### config.mk
export PLATFORM = asap7
export DESIGN_NAME = fetch_stage
export DESIGN_NICKNAME = d
export VERILOG_FILES = /design/src/rtl/cpu_pkg.sv /design/src/rtl/fetch_skid_buf.sv /design/src/rtl/fetch_stage.sv
export SDC_FILE = /design/constraint.sdc
export NUM_CORES = 1
export LEC_CHECK = 0
export ABC_AREA = 1
export BUFFER_PORTS_ARGS = -buffer_cell BUFx2_ASAP7_75t_R
export CAP_MARGIN = 20
export CORE_MARGIN = 1
export CORE_UTILIZATION = 50
export CORNER = BC
export CTS_CLUSTER_DIAMETER = 10
export DETAILED_ROUTE_END_ITERATION = 8
export PLACE_DENSITY = 0.7
export SYNTH_ARGS = -nofsm -noshare
export SYNTH_HDL_FRONTEND = slang
export SYNTH_SLANG_ARGS = --single-unit
### constraint.sdc
# times in ps, capacitances in fF
create_clock -name clk -period 435 [get_ports clk]
set_input_delay 43.5 -clock clk [delete_from_list [all_inputs] [get_ports clk]]
set_output_delay 43.5 -clock clk [all_outputs]
set_load 1 [all_outputs]
### src/rtl/cpu_pkg.sv
// Shared CPU definitions: word width, fetch defaults, the fetch FSM state type
// and the IF/ID record layout.
package cpu_pkg;

  localparam int WORD_W = 16;
  typedef logic [WORD_W-1:0] word_t;

  localparam word_t RESET_PC_DEF  = 16'h0000;
  localparam word_t PC_INC_DEF    = 16'd2;
  localparam word_t NOP_INSTR_DEF = 16'h0000;

  typedef enum logic [1:0] {
    IDLE,
    REQ,
    HOLD,
    DRAIN
  } fetch_state_t;

  typedef struct packed {
    word_t instr;
    word_t nextpc;
    logic  valid;
  } ifid_t;

endpackage

### src/rtl/fetch_skid_buf.sv
// One-entry skid buffer holding an instruction that returned while decode
// was stalled. Flush and unload both empty it; flush has priority over load.
module fetch_skid_buf
  import cpu_pkg::*;
(
  input  logic  clk,
  input  logic  rst,
  input  logic  load_i,
  input  logic  unload_i,
  input  logic  flush_i,
  input  word_t instr_i,
  input  word_t nextpc_i,
  output ifid_t entry_o
);

  logic  valid_q;
  word_t instr_q;
  word_t nextpc_q;

  always_ff @(posedge clk) begin
    if (rst) begin
      valid_q <= 1'b0;
    end else if (flush_i || unload_i) begin
      valid_q <= 1'b0;
    end else if (load_i) begin
      valid_q <= 1'b1;
    end
  end

  // NOTE: payload registers carry no reset; valid_q alone says whether they mean anything.
  always_ff @(posedge clk) begin
    if (load_i) begin
      instr_q  <= instr_i;
      nextpc_q <= nextpc_i;
    end
  end

  assign entry_o = '{instr: instr_q, nextpc: nextpc_q, valid: valid_q};

endmodule

### src/rtl/fetch_stage.sv
// Instruction-fetch stage: PC, imem req/ack handshake, IF/ID register and skid buffer.
// Optional macro FETCH_PERF_EN adds saturating FetchCount/BubbleCount outputs.
module fetch_stage
  import cpu_pkg::*;
#(
  parameter word_t RESET_PC  = RESET_PC_DEF,
  parameter word_t PC_INC    = PC_INC_DEF,
  parameter word_t NOP_INSTR = NOP_INSTR_DEF
) (
  input  logic  clk,
  input  logic  rst,
  input  logic  Stall,
  input  logic  Redirect,
  input  word_t TruePC,
  output logic  ImemReq,
  output word_t ImemAddr,
  input  logic  ImemAck,
  input  word_t ImemData,
  output word_t Instruct,
  output word_t NextPC,
`ifdef FETCH_PERF_EN
  output word_t FetchCount,
  output word_t BubbleCount,
`endif
  output logic  InstValid
);

  fetch_state_t state_q, state_d;
  word_t        pc_q, pc_d;
  word_t        addr_q, addr_d;
  logic         req_q, req_d;
  ifid_t        ifid_q, ifid_d;

  logic  skid_load, skid_unload, skid_flush;
  ifid_t skid_entry;
  logic  redir_ok;
  word_t pc_inc;

  assign redir_ok = Redirect && !Stall;
  assign pc_inc   = pc_q + PC_INC;

  fetch_skid_buf u_skid (
    .clk      (clk),
    .rst      (rst),
    .load_i   (skid_load),
    .unload_i (skid_unload),
    .flush_i  (skid_flush),
    .instr_i  (ImemData),
    .nextpc_i (pc_inc),
    .entry_o  (skid_entry)
  );

  // NOTE: every always_comb output gets a default first so no path can infer a latch.
  always_comb begin
    state_d     = state_q;
    pc_d        = pc_q;
    ifid_d      = ifid_q;
    skid_load   = 1'b0;
    skid_unload = 1'b0;
    skid_flush  = redir_ok;

    // Unstalled decode takes a bubble unless a real instruction is loaded below.
    if (!Stall) begin
      ifid_d = '{instr: NOP_INSTR, nextpc: ifid_q.nextpc, valid: 1'b0};
    end

    case (state_q)
      IDLE: state_d = REQ;
      REQ: begin
        if (ImemAck) begin
          if (redir_ok) begin
            pc_d = TruePC;
          end else begin
            pc_d = pc_inc;
            if (Stall) begin
              skid_load = 1'b1;
              state_d   = HOLD;
            end else begin
              ifid_d = '{instr: ImemData, nextpc: pc_inc, valid: 1'b1};
            end
          end
        end else if (redir_ok) begin
          pc_d    = TruePC;
          state_d = DRAIN;
        end
      end
      HOLD: begin
        if (!Stall) begin
          if (Redirect) begin
            pc_d = TruePC;
          end else begin
            ifid_d      = skid_entry;
            skid_unload = 1'b1;
          end
          state_d = REQ;
        end
      end
      DRAIN: begin
        if (redir_ok) pc_d = TruePC;
        if (ImemAck) state_d = REQ;
      end
      default: state_d = IDLE;
    endcase

    // The stale request in DRAIN must keep its address until the memory acks it.
    req_d  = (state_d == REQ) || (state_d == DRAIN);
    addr_d = (state_d == DRAIN) ? addr_q : pc_d;
  end

  // NOTE: sequential state is updated with non-blocking assignments only.
  always_ff @(posedge clk) begin
    if (rst) begin
      state_q <= IDLE;
      pc_q    <= RESET_PC;
      addr_q  <= RESET_PC;
      req_q   <= 1'b0;
      ifid_q  <= '{instr: NOP_INSTR, nextpc: 16'h0000, valid: 1'b0};
    end else begin
      state_q <= state_d;
      pc_q    <= pc_d;
      addr_q  <= addr_d;
      req_q   <= req_d;
      ifid_q  <= ifid_d;
    end
  end

  assign ImemReq   = req_q;
  assign ImemAddr  = addr_q;
  assign Instruct  = ifid_q.instr;
  assign NextPC    = ifid_q.nextpc;
  assign InstValid = ifid_q.valid;

`ifdef FETCH_PERF_EN
  word_t fetch_cnt_q, bubble_cnt_q;

  always_ff @(posedge clk) begin
    if (rst) begin
      fetch_cnt_q  <= 16'h0000;
      bubble_cnt_q <= 16'h0000;
    end else if (!Stall) begin
      if (ifid_d.valid && fetch_cnt_q != 16'hFFFF) fetch_cnt_q <= fetch_cnt_q + 16'd1;
      if (!ifid_d.valid && bubble_cnt_q != 16'hFFFF) bubble_cnt_q <= bubble_cnt_q + 16'd1;
    end
  end

  assign FetchCount  = fetch_cnt_q;
  assign BubbleCount = bubble_cnt_q;
`endif

endmodule

* Word level (Yosys, flattened, before mapping)
Cells that the tools add are included.
** Storage, ports and cells
- Flip-flop bits (word level) :: 101
- Latch bits :: 0
- Bits in writable memories :: 0
- Bits in read-only memories :: 0
- Input port bits :: 37
- Output and inout bits :: 50
- Word-level logic and storage cells :: 49
- Memories kept :: 0
** Cells by class
- Add/subtract/negate cells :: 1
- Multiply operators :: 0
- Div/mod/pow operators :: 0
- Magnitude comparators :: 0
- Equal/unequal tests :: 5
- Shift operators :: 0
- Muxes and demuxes :: 27
- Bitwise logic cells :: 0
- Reductions and logical operators :: 6
** Operators with widths (count)
- 33-bit 2-to-1 mux :: 6
- 16-bit 2-to-1 mux :: 5
- 33-bit one-hot mux with 2 select lines :: 1
- 16-bit one-hot mux with 3 select lines :: 1
- 16-bit by 2-bit adder with 16-bit output, second input constant :: 1
- 2-bit 2-to-1 mux :: 6
- 2-bit one-hot mux with 4 select lines :: 1
- 1-bit 2-to-1 mux :: 7
- 2-bit == test, second input constant :: 3
- 2-bit by 1-bit == test with 1-bit output, second input constant :: 2
- 2-bit zero test :: 1
- 1-bit logical OR :: 2
- 2-bit OR reduction :: 1
- 1-bit logical AND :: 1
- 1-bit zero test :: 1

* Longest topological paths before layout
Gate-level depths: netlist (run 1).
- Depth after elaboration :: 7
- Mapped depth :: 9
- Gate-level depth less buffers :: 9

* Hierarchy
Synthesis (run 1) repeated with hierarchy kept, for this count alone.
** Unflattened totals
- Cell total of the unflattened synthesis :: 587
- Area total of the unflattened synthesis :: 72.550 um2
** By module, submodules not included
- fetch_stage :: instances 1, cells each 444, area each 54.092 um2, seq. area each 19.537 um2
- fetch_skid_buf :: instances 1, cells each 143, area each 18.458 um2, seq. area each 9.623 um2

* Worst setup path before layout (run 1)
No wires, ideal clock.
- Path kind :: reg-to-reg
- Start point :: register pc_q[1]
- End point :: register addr_q[10], in the netlist ImemAddr[10]
- Library setup time :: 14.7 ps
- Arrival :: 186.1 ps
- Required time :: 420.3 ps
- Setup slack :: 234.2 ps
- Stages on the path, launching flop included :: 10
- Path buffers :: 0
- Period minus slack after synthesis :: 200.8 ps
- Path through :: DFFHQNx1 > NOR2x2 > NAND2x2 > INVx4 > NAND2x2 > NOR2x2 > NAND2x2 > XOR2x1 > AOI21x1 > AOI21x1
** On the way
- Cells in the longest elaborated chain, start to end :: 4
** RTL lines
- start: declaration :: RTL line fetch_stage.sv:29 : word_t pc_q, pc_d;
- start signal: assignment :: RTL line fetch_stage.sv:120 : pc_q <= pc_d;
- 16-bit by 2-bit adder with 16-bit output :: RTL line fetch_stage.sv:40 : assign pc_inc = pc_q + PC_INC;
- 16-bit 2-to-1 mux :: RTL line fetch_stage.sv:71 : if (redir_ok) begin
- 16-bit 2-to-1 mux :: RTL line fetch_stage.sv:70 : if (ImemAck) begin
- 16-bit one-hot mux with 3 select lines :: RTL line fetch_stage.sv:67 : case (state_q)
- end signal: assignment :: RTL line fetch_stage.sv:121 : addr_q <= addr_d;
- end: declaration :: RTL line fetch_stage.sv:30 : word_t addr_q, addr_d;
No other way between the ends.
A chain may end at the register's enable or synchronous reset.

* Final worst setup path (run 1)
- Start point :: register state_q[1]
- End point :: register u_skid.nextpc_q[2]
** On the way
- Cells in the longest elaborated chain, start to end :: 2
** RTL lines
- start: declaration :: RTL line fetch_stage.sv:28 : fetch_state_t state_q, state_d;
- start signal: assignment :: RTL line fetch_stage.sv:119 : state_q <= state_d;
- 2-bit by 1-bit == test with 1-bit output :: RTL line fetch_stage.sv:67
- 1-bit 2-to-1 mux :: RTL line fetch_stage.sv:67
- end signal: assignment :: RTL line fetch_skid_buf.sv:34 : nextpc_q <= nextpc_i;
- end: declaration :: RTL line fetch_skid_buf.sv:18 : word_t nextpc_q;
No other way between the ends.

==> flow_summary.yaml, run 1 <==
status:
  status: "finished clean"
die:
  initial_core_util_pct: 51.27
  fp.dieArea_um2: 191.5
  io_pins: 87
  dieWidth_um: 13.84
  num_rows: 43
  die_height_um: 13.84
  coreArea_um2: 136.7
power:
  p_sw_mw: 0.2115
  power.share.sequential_pct: 56.9
  vdd_ir_drop_max_uv: 3238
  p_clk_share_pct: 24.5
  p_sw_share_pct: 28.15
  pwr-share-comb_pct: 18.6
  p_per_area_nw_per_um2: 9578
  leakagePower_nw: 46.40
  intPower_mw: 0.5398
grt:
  grt_max_degree: 47
  grt_pass1_wl_um: 2063
  grt_pass1_vias: 4349
  overflow: 0
  grt_util_all_layers_pct: 8.323
worst_setup_path:
  critPathKind: "flip-flop to flip-flop"
  cpMaxStageDelayCell: "DFFHQNx1"
  cpMostUsedCell: "NOR2x2"
  cp-end-kind: "flip-flop"
  rr_endpoint: "u_skid.nextpc_q[2]$_DFFE_PP_"
  worst-path-max-fanout: 46
  worstPathArrival_ps: 322
  cpLargestDelayFamily: "simple AND/OR/NAND/NOR gates"
  start_kind: "flip-flop"
  path_cells: "INVx2 -> NOR2x2 -> NAND2x2 -> NOR2x2 -> BUFx3 -> NOR2x1 -> AO21x1"
  worst-path-buf-inv: 2
  worstPathRequired_ps: 476
  slowest_delay_ps: 56
  reg2reg_from: "state_q[1]$_SDFF_PP0_"
  r2r_slack_ps: 154
  r2r_cells: 7
routing:
  wirelength_um: 1280
  ant_nets: 0
  via_count: 4633
  first_pass_iters: 4
  drtIter0Drc: 69
  drc_errors: 0
  wire_per_inst_um: 1.810
  viasPerCell: 6.553
timing:
  rsz0062_at_grt: "no"
  skew_ps: 3.309
  setup_viol: 0
  hold_ws_ps: 7.203
  slew_viol_final: 0
  relSlewSlack_pct: 41.96
  final.setup.tns_ps: 0
  period_share_pct: 64.57
  period_minus_slack_ps: 280.9
  finalHoldViolations: 0
  worst_slew_pin_slew_ps: 185.7
  fmax_mhz: 3560
synthesis:
  synthXorXnorAreaFrac_pct: 1.852
  synth_common_cells: "DFFHQNx1 (100), INVx1 (76), NOR2x1 (71)"
  yosys-top-cells-area: "DFFHQNx1 (42%), NOR2x1 (8.9%), AO21x1 (7.1%), AOI21x1 (6.5%), INVx1 (4.7%)"
  synth.avg_cell_area_um2: 0.1295
  synth-compound-area-share_pct: 28.24
  yosys_warnings: 1
  synthArstFlopShare_pct: 0
  synth_comb_area_leader: "compound AO/OA/AOI/OAI gates"
  synth-seq-area-share_pct: 41.61
  yosysTopAreaCell: "DFFHQNx1"
  synthCells: 541
  synth_top_area_share_pct: 41.61
  syn_nets: 578
  synthSimpleGateAreaFrac_pct: 19.45
  yosysMostFrequentCell: "DFFHQNx1"
  synth_area_um2: 70.07
  ys_ff_latch: 100
  synth_ff_type: "DFFHQNx1"
  synth_cell_types: 33
  yosys.area_share.adder_pct: 0
cts:
  clock_sinks: 100
  clock_latency_ps: 49
  clk_path_buf_depth: 2
  cts_root_buffer: "BUFx4"
  numCtsBuffers: 9
  cts_hold_buf: 0
  ctsResizeCount: 0
  clk_pin_slew_ps: 21
  cts_tree: "built"
  h-tree-depth: 3
  cts_post_setup_buffers_inserted: 0
place:
  place_inst: 691
  post-dp-hpwl_um: 946.1
  place_congestion: 0.5477
  dpl_cell_area_um2: 76.92
  portBuffers: 86
layout:
  finalNonFillerCells: 707
  areaGrowthSynthToFinish_pct: 11.94
  layout-drive-gt1-share_pct: 32.05
  antenna_cells: 0
  multiInputGateArea_um2: 34.72
  fillers: 727
  regArea_um2: 29.16
  design_area_um2: 78.44
  nets: 653
job:
  max-cap-violations: 0
hold_path:
  hold_path.class: "primary input to flip-flop"
  hold_depth: 2
  min_from: "ImemData[1]"
  whs_endpoint: "u_skid.instr_q[1]$_DFFE_PP_"
==> kinds of logic (layout without fill, tap and decap cells) <==
logic type / count (synthesis) / after routing
buffers and inverters: 111 / 191
flip-flops: 100 / 100
AO/OA/AOI/OAI: 178 / 178
XOR/XNOR: 8 / 8
AND/OR/NAND/NOR: 144 / 144
==> per-stage QoR <==
step,setup slack (ps),total power [mW],utilization [%]
after CTS,163.1,0.7553,57.39
final,154.1,0.7513,57.39
after detailed placement,150.6,0.5813,56.28
after global placement,155.3,0.5797,56.28
after floorplan,234.2,0.5547,-
after global routing,149.7,0.7737,57.39
==> worst register-to-register path, delay by kind of cell (launching register included) <==
kind | cells | stage delay [ps]
flip-flops | 1 | 56
AO/OA/AOI/OAI | 1 | 13
buffers and inverters | 2 | 104
AND/OR/NAND/NOR | 4 | 101
==> layout by cell type (no fill, tap or decap), types with 8 or more instances in the layout <==
master and instances:
OA21x2 29, AOI21x1 39, NOR2x1 71, DFFHQNx1 100, BUFx2 90, INVx1 76, OAI22x1 17, AO22x1 8
NAND2x1 21, BUFx4 9, AO21x1 57, OAI21x1 12, AND2x2 28
==> worst max path at each step <==
| stage | startpoint | endpoint | slack [ps] | cells past startpoint |
|---|---|---|---|---|
| floorplan | pc_q[1]$_SDFF_PP0_ | ImemAddr[10]$_SDFFE_PP0N_ | 234 | 9 |
| finish | state_q[1]$_SDFF_PP0_ | u_skid.nextpc_q[2]$_DFFE_PP_ | 154 | 7 |
| CTS | state_q[1]$_SDFF_PP0_ | NextPC[0]$_SDFFE_PP0P_ | 163 | 8 |
| global placement | Stall | ImemAddr[2]$_SDFFE_PP0N_ | 155 | 7 |
| detailed placement | Stall | ImemAddr[2]$_SDFFE_PP0N_ | 151 | 7 |
| global route | state_q[1]$_SDFF_PP0_ | NextPC[0]$_SDFFE_PP0P_ | 150 | 8 |
==> power by group through the flow <==
stage | Sequential (mW) | Combinational (mW) | Clock (mW)
2_1_floorplan | 0.439 | 0.116 | 0
3_3_place_gp | 0.441 | 0.139 | 0
3_5_place_dp | 0.442 | 0.140 | 0
4_1_cts | 0.428 | 0.140 | 0.187
5_1_grt | 0.429 | 0.147 | 0.197
6_report | 0.428 | 0.140 | 0.184
==> sequential cells by signal (all words and copies together), names as in the netlist <==
| register | count |
|---|---|
| ImemAddr | 16 |
| Instruct | 16 |
| NextPC | 16 |
| pc_q | 16 |
| u_skid.instr_q | 16 |
| u_skid.nextpc_q | 16 |
| state_q | 2 |
| InstValid | 1 |
| u_skid.valid_q | 1 |
==> routing by layer <==
layer | part of all wire, % | routed length [um] | global-route usage [%]
M5 | 3.6 | 46 | 3.291
M2 | 42 | 537 | 19.27
M3 | 46 | 595 | 15.82
M7 | 0 | 0 | 0
M6 | 0 | 0 | 0
M4 | 7.8 | 100 | 2.453
==> layout make-up <==
class                      count  share of cell area (%)
inverter                      86                   5.112
multi-input combinational    330                   44.26
sequential                   100                   37.17
timing repair buffer          89                   8.327
clock buffer                  15                   1.840
tap                           86                   3.197
clock inverter                 1                 0.09294
Note: power is estimated with default switching activity, not from simulation.
==> run 2, diff against run 1 <==
--- a/config.mk
+++ b/config.mk
@@ -13,7 +13,7 @@
 export CORNER = BC
 export CTS_CLUSTER_DIAMETER = 10
 export DETAILED_ROUTE_END_ITERATION = 8
-export PLACE_DENSITY = 0.7
+export PLACE_DENSITY = 0.73
 export SYNTH_ARGS = -nofsm -noshare
 export SYNTH_HDL_FRONTEND = slang
 export SYNTH_SLANG_ARGS = --single-unit
==> constraint.sdc (replaced) <==
# times in ps, capacitances in fF
create_clock -name clk -period 230 [get_ports clk]
set_input_delay 23 -clock clk [delete_from_list [all_inputs] [get_ports clk]]
set_output_delay 23 -clock clk [all_outputs]
set_load 1 [all_outputs]
==> run 2 against run 1 <==
Against the previous run:
- clock power grew to 2.7 times the previous value
- cell count is 7.6% higher
- via count is 2.2% higher
- flip-flop and latch count stayed put
- sequential share of layout area is 2.4 points lower
- register-to-register slack worse by 130 ps
- power is 110% higher
- die area stayed put
- core utilization is 3.9 points higher
- hold slack worse by 5.4 ps
- critical path type unchanged
==> flow_summary.yaml, run 2 (synthesis results as in run 1) <==
status:
  status: "finished clean"
worst_setup_path:
  reg2reg_from: "state_q[1]$_SDFF_PP0_"
  start_kind: "flip-flop"
  critPathKind: "flip-flop to flip-flop"
  rr_endpoint: "Instruct[4]$_SDFF_PP0_"
  r2r_cells: 7
  r2r_slack_ps: 19
  cp-end-kind: "flip-flop"
  worstPathArrival_ps: 259
  worstPathRequired_ps: 278
  worst-path-max-fanout: 16
cts:
  cts_post_setup_buffers_inserted: 0
  numCtsBuffers: 9
  clock_sinks: 100
  clock_latency_ps: 49
  cts_tree: "built"
  h-tree-depth: 3
  cts_hold_buf: 41
  clk_pin_slew_ps: 21
  clk_path_buf_depth: 2
  ctsResizeCount: 0
  cts_root_buffer: "BUFx4"
grt:
  grt_pass1_vias: 4629
  grt_max_degree: 37
  grt_pass1_wl_um: 2125
  grt_util_all_layers_pct: 8.479
  overflow: 0
die:
  die_height_um: 13.84
  io_pins: 87
  fp.dieArea_um2: 191.5
  num_rows: 43
  dieWidth_um: 13.84
  coreArea_um2: 136.7
  initial_core_util_pct: 51.27
place:
  place_inst: 703
  portBuffers: 86
  place_congestion: 0.5256
  post-dp-hpwl_um: 972.8
  dp_slack_ps: 19.43
power:
  vdd_ir_drop_max_uv: 5648
  p_per_area_nw_per_um2: 19060
  leakagePower_nw: 51.01
timing:
  setup_ws_ps: 19.26
  rsz0062_at_grt: "no"
  period_share_pct: 91.63
  setup_viol: 0
  finalHoldViolations: 0
  period_minus_slack_ps: 210.7
  relSlewSlack_pct: 73.94
  slew_viol_final: 0
  final.setup.tns_ps: 0
  worst_slew_pin_slew_ps: 83.38
  hold_ws_ps: 1.773
  fmax_mhz: 4745
  skew_ps: 3.032
routing:
  drtIter0Drc: 94
  wirelength_um: 1282
  via_count: 4737
  drc_errors: 0
  wl_m2_um: 518
  wl_m4_um: 119
  first_pass_iters: 4
  ant_nets: 0
  viasPerCell: 6.225
  m3_length_um: 604
  wire_per_inst_um: 1.685
layout:
  areaGrowthSynthToFinish_pct: 19.52
  finalNonFillerCells: 761
  fillers: 705
  layout-drive-gt1-share_pct: 37.48
  layout_common_cells: "BUFx2 (129), DFFHQNx1 (100), INVx1 (76)"
  final_common_cell: "BUFx2"
  antenna_cells: 0
  nets: 707
hold_path:
  whs_endpoint: "ImemAddr[13]$_SDFFE_PP0N_"
  hold_depth: 4
  hold_path.class: "primary input to flip-flop"
  min_from: "TruePC[13]"
job:
  max-cap-violations: 0
-- run 2: cell types whose count changed in the layout (fill, tap and decap cells not counted) --
cell / delta
BUFx2: +39
BUFx6f: +4
BUFx12: +4
BUFx4f: -1
BUFx24: +1
BUFx3: +8
INVx3: -1
-- run 2: final cells by class --
cell class | count | area, um2 | share of cell area, %
flip-flops and latches | 100 | 29.16 | 34.82
well taps | 86 | 2.508 | 2.994
clock buffers | 16 | 2.479 | 2.960
repair buffers | 143 | 10.88 | 12.99
inverters | 86 | 4.010 | 4.788
multi-input cells | 330 | 34.72 | 41.45
-- run 2: worst max-delay path, stage by stage, from the launching register on --
cell and delay, ps:
DFFHQNx1 56, INVx2 17, NOR2x2 17, NAND2x2 21
NOR2x1 27, BUFx3 31, AND2x2 21, OA21x2 16
-- run 2: worst max-delay path by stage --
stage,startpoint,endpoint,slack [ps],cells after the start
4_1_cts,state_q[1]$_SDFF_PP0_,Instruct[4]$_SDFF_PP0_,20,7
3_5_place_dp,state_q[1]$_SDFF_PP0_,Instruct[4]$_SDFF_PP0_,19,7
6_report,state_q[1]$_SDFF_PP0_,Instruct[4]$_SDFF_PP0_,19,7
5_1_grt,state_q[1]$_SDFF_PP0_,Instruct[4]$_SDFF_PP0_,13,7
3_3_place_gp,state_q[0]$_SDFF_PP0_,Instruct[14]$_SDFF_PP0_,24,9
2_1_floorplan,pc_q[1]$_SDFF_PP0_,ImemAddr[10]$_SDFFE_PP0N_,29,9
-- run 2: routing by layer --
metal | share of wire, % | global-route usage [%] | vias to the layer above
M4 | 9.3 | 3.133 | 45
M3 | 47 | 16.09 | 217
M5 | 3.1 | 2.990 | 0
M7 | 0 | 0 | -
M2 | 40 | 19.38 | 2472
M1 | - | - | 2003
M6 | 0 | 0 | 0
-- run 2: where the power goes --
group	leakage (nW)	switching, mW	total, mW	internal, mW
Combinational	32.6	0.144	0.286	0.142
Clock	2.19	0.218	0.502	0.284
Sequential	16.2	0.0526	0.808	0.756
Total	51.0	0.414	1.60	1.18
-- run 2: metrics by stage --
step / instance area [um2] / util [%] / power [mW]
after floorplan: 70.07 / - / 1.049
after detailed placement: 78.21 / 57.22 / 1.105
final: 83.75 / 61.28 / 1.596
after global routing: 83.75 / 61.28 / 1.640
after global placement: 78.21 / 57.22 / 1.102
after CTS: 83.67 / 61.22 / 1.603
==> run 3, diff against run 2 <==
--- a/config.mk
+++ b/config.mk
@@ -8,7 +8,7 @@
 export ABC_AREA = 1
 export BUFFER_PORTS_ARGS = -buffer_cell BUFx2_ASAP7_75t_R
 export CAP_MARGIN = 20
-export CORE_MARGIN = 1
+export CORE_MARGIN = 1.5
 export CORE_UTILIZATION = 50
 export CORNER = BC
 export CTS_CLUSTER_DIAMETER = 10
==> run 3 against run 2 <==
Against the previous run:
- cell count is the same
- global-route usage shrank 0.98 points
- via count grew 1.6%
- largest power group unchanged
- fmax grew 3.8%
- core utilization shrank 0.48 points
- largest cell class unchanged
- combinational power is essentially flat
==> flow_summary.yaml, run 3 (synthesis results as in run 1) <==
cts:
  cts_post_setup_buffers_inserted: 0
  ctsResizeCount: 0
  clock_latency_ps: 49
  clk_path_buf_depth: 2
  clk_pin_slew_ps: 22
  clock_sinks: 100
  cts_tree: "built"
  numCtsBuffers: 9
  cts_root_buffer: "BUFx4"
  cts_hold_buf: 40
  h-tree-depth: 3
routing:
  first_pass_iters: 4
  wirelength_um: 1336
  viasPerCell: 6.326
  wire_per_inst_um: 1.756
  via_count: 4814
  ant_nets: 0
  drtIter0Drc: 68
  drc_errors: 0
die:
  fp.dieArea_um2: 220.2
  num_rows: 43
  coreArea_um2: 137.3
  die_height_um: 14.84
  initial_core_util_pct: 51.03
  io_pins: 87
  dieWidth_um: 14.84
hold_path:
  min_from: "TruePC[11]"
  hold_depth: 4
  hold_path.class: "primary input to flip-flop"
  whs_endpoint: "ImemAddr[11]$_SDFFE_PP0N_"
worst_setup_path:
  start_kind: "flip-flop"
  worst-path-max-fanout: 16
  reg2reg_from: "state_q[0]$_SDFF_PP0_"
  rr_endpoint: "Instruct[1]$_SDFF_PP0_"
  r2r_slack_ps: 27
  cp-end-kind: "flip-flop"
  r2r_cells: 6
  worstPathRequired_ps: 279
  worstPathArrival_ps: 252
  critPathKind: "flip-flop to flip-flop"
grt:
  grt_util_all_layers_pct: 7.502
  grt_max_degree: 27
  overflow: 0
  grt_pass1_vias: 4601
  grt_pass1_wl_um: 2216
place:
  portBuffers: 86
  place_congestion: 0.5507
  post-dp-hpwl_um: 1009
  place_inst: 705
power:
  leakagePower_nw: 50.61
  vdd_ir_drop_max_uv: 5758
  p_per_area_nw_per_um2: 18590
timing:
  period_share_pct: 88.26
  finalHoldViolations: 0
  final.setup.tns_ps: 0
  worst_slew_pin_slew_ps: 71.38
  slew_viol_final: 0
  rsz0062_at_grt: "no"
  setup_viol: 0
  skew_ps: 2.929
  relSlewSlack_pct: 77.69
  fmax_mhz: 4926
  period_minus_slack_ps: 203.0
job:
  max-cap-violations: 0
layout:
  antenna_cells: 0
  nets: 708
  layout_common_cells: "BUFx2 (129), DFFHQNx1 (100), INVx1 (76)"
  finalNonFillerCells: 761
  layout-drive-gt1-share_pct: 37.48
  areaGrowthSynthToFinish_pct: 19.12
  final_common_cell: "BUFx2"
status:
  status: "finished clean"
run 3: cell count changes in the layout (fill, tap and decap cells not counted), sizes merged:
cell and delta:
INV +1, BUF -1
run 3: critical path: stages, from the launching register on:
cell	delay [ps]
DFFHQNx1	56
NOR2x2	23
NAND2x2	21
NOR2x1	30
BUFx3	31
AND2x2	21
OA21x2	16
run 3: layout make-up:
class / count / area, um2
timing repair buffer: 144 / 10.92
sequential: 100 / 29.16
clock inverter: 1 / 0.1021
multi-input combinational: 330 / 34.72
inverter: 86 / 4.010
fill: 745 / 53.83
clock buffer: 14 / 2.056
tap: 86 / 2.508
run 3: how the worst max path moves through the flow:
| stage | slack, ps | cells past startpoint | start | endpoint |
|---|---|---|---|---|
| after floorplan | 29 | 9 | pc_q[1]$_SDFF_PP0_ | ImemAddr[10]$_SDFFE_PP0N_ |
| after global placement | 31 | 6 | state_q[0]$_SDFF_PP0_ | Instruct[0]$_SDFF_PP0_ |
| after detailed placement | 27 | 6 | state_q[0]$_SDFF_PP0_ | Instruct[1]$_SDFF_PP0_ |
| after CTS | 29 | 9 | pc_q[2]$_SDFF_PP0_ | ImemAddr[10]$_SDFFE_PP0N_ |
| after global routing | 22 | 9 | pc_q[2]$_SDFF_PP0_ | ImemAddr[10]$_SDFFE_PP0N_ |
| final | 27 | 6 | state_q[0]$_SDFF_PP0_ | Instruct[1]$_SDFF_PP0_ |
run 3: layer usage:
metal  routed length (um)  share of wire (%)  track usage [%]
M6                      0                  0                0
M4                    116                8.7            2.440
M7                      0                  0                0
M3                    611                 46            14.19
M2                    565                 42            17.59
M5                     43                3.2            2.420
run 3: stage by stage:
step / setup slack (ps) / power, mW / cell area, um2 / hold slack (ps) / utilization [%]
floorplan: 29.20 / 1.049 / 70.07 / 26.58 / -
global placement: 31.45 / 1.102 / 78.32 / 39.66 / 57.05
detailed placement: 26.93 / 1.106 / 78.32 / 39.54 / 57.05
CTS: 28.58 / 1.558 / 83.40 / 0.1876 / 60.74
global route: 21.61 / 1.594 / 83.47 / 0.1172 / 60.79
finish: 27.00 / 1.552 / 83.47 / 1.967 / 60.79
run 3: power by group:
part | leakage (nW) | switching [mW] | total [mW] | internal, mW
Clock | 1.85 | 0.224 | 0.458 | 0.234
Sequential | 16.2 | 0.0515 | 0.807 | 0.756
Combinational | 32.6 | 0.145 | 0.287 | 0.142
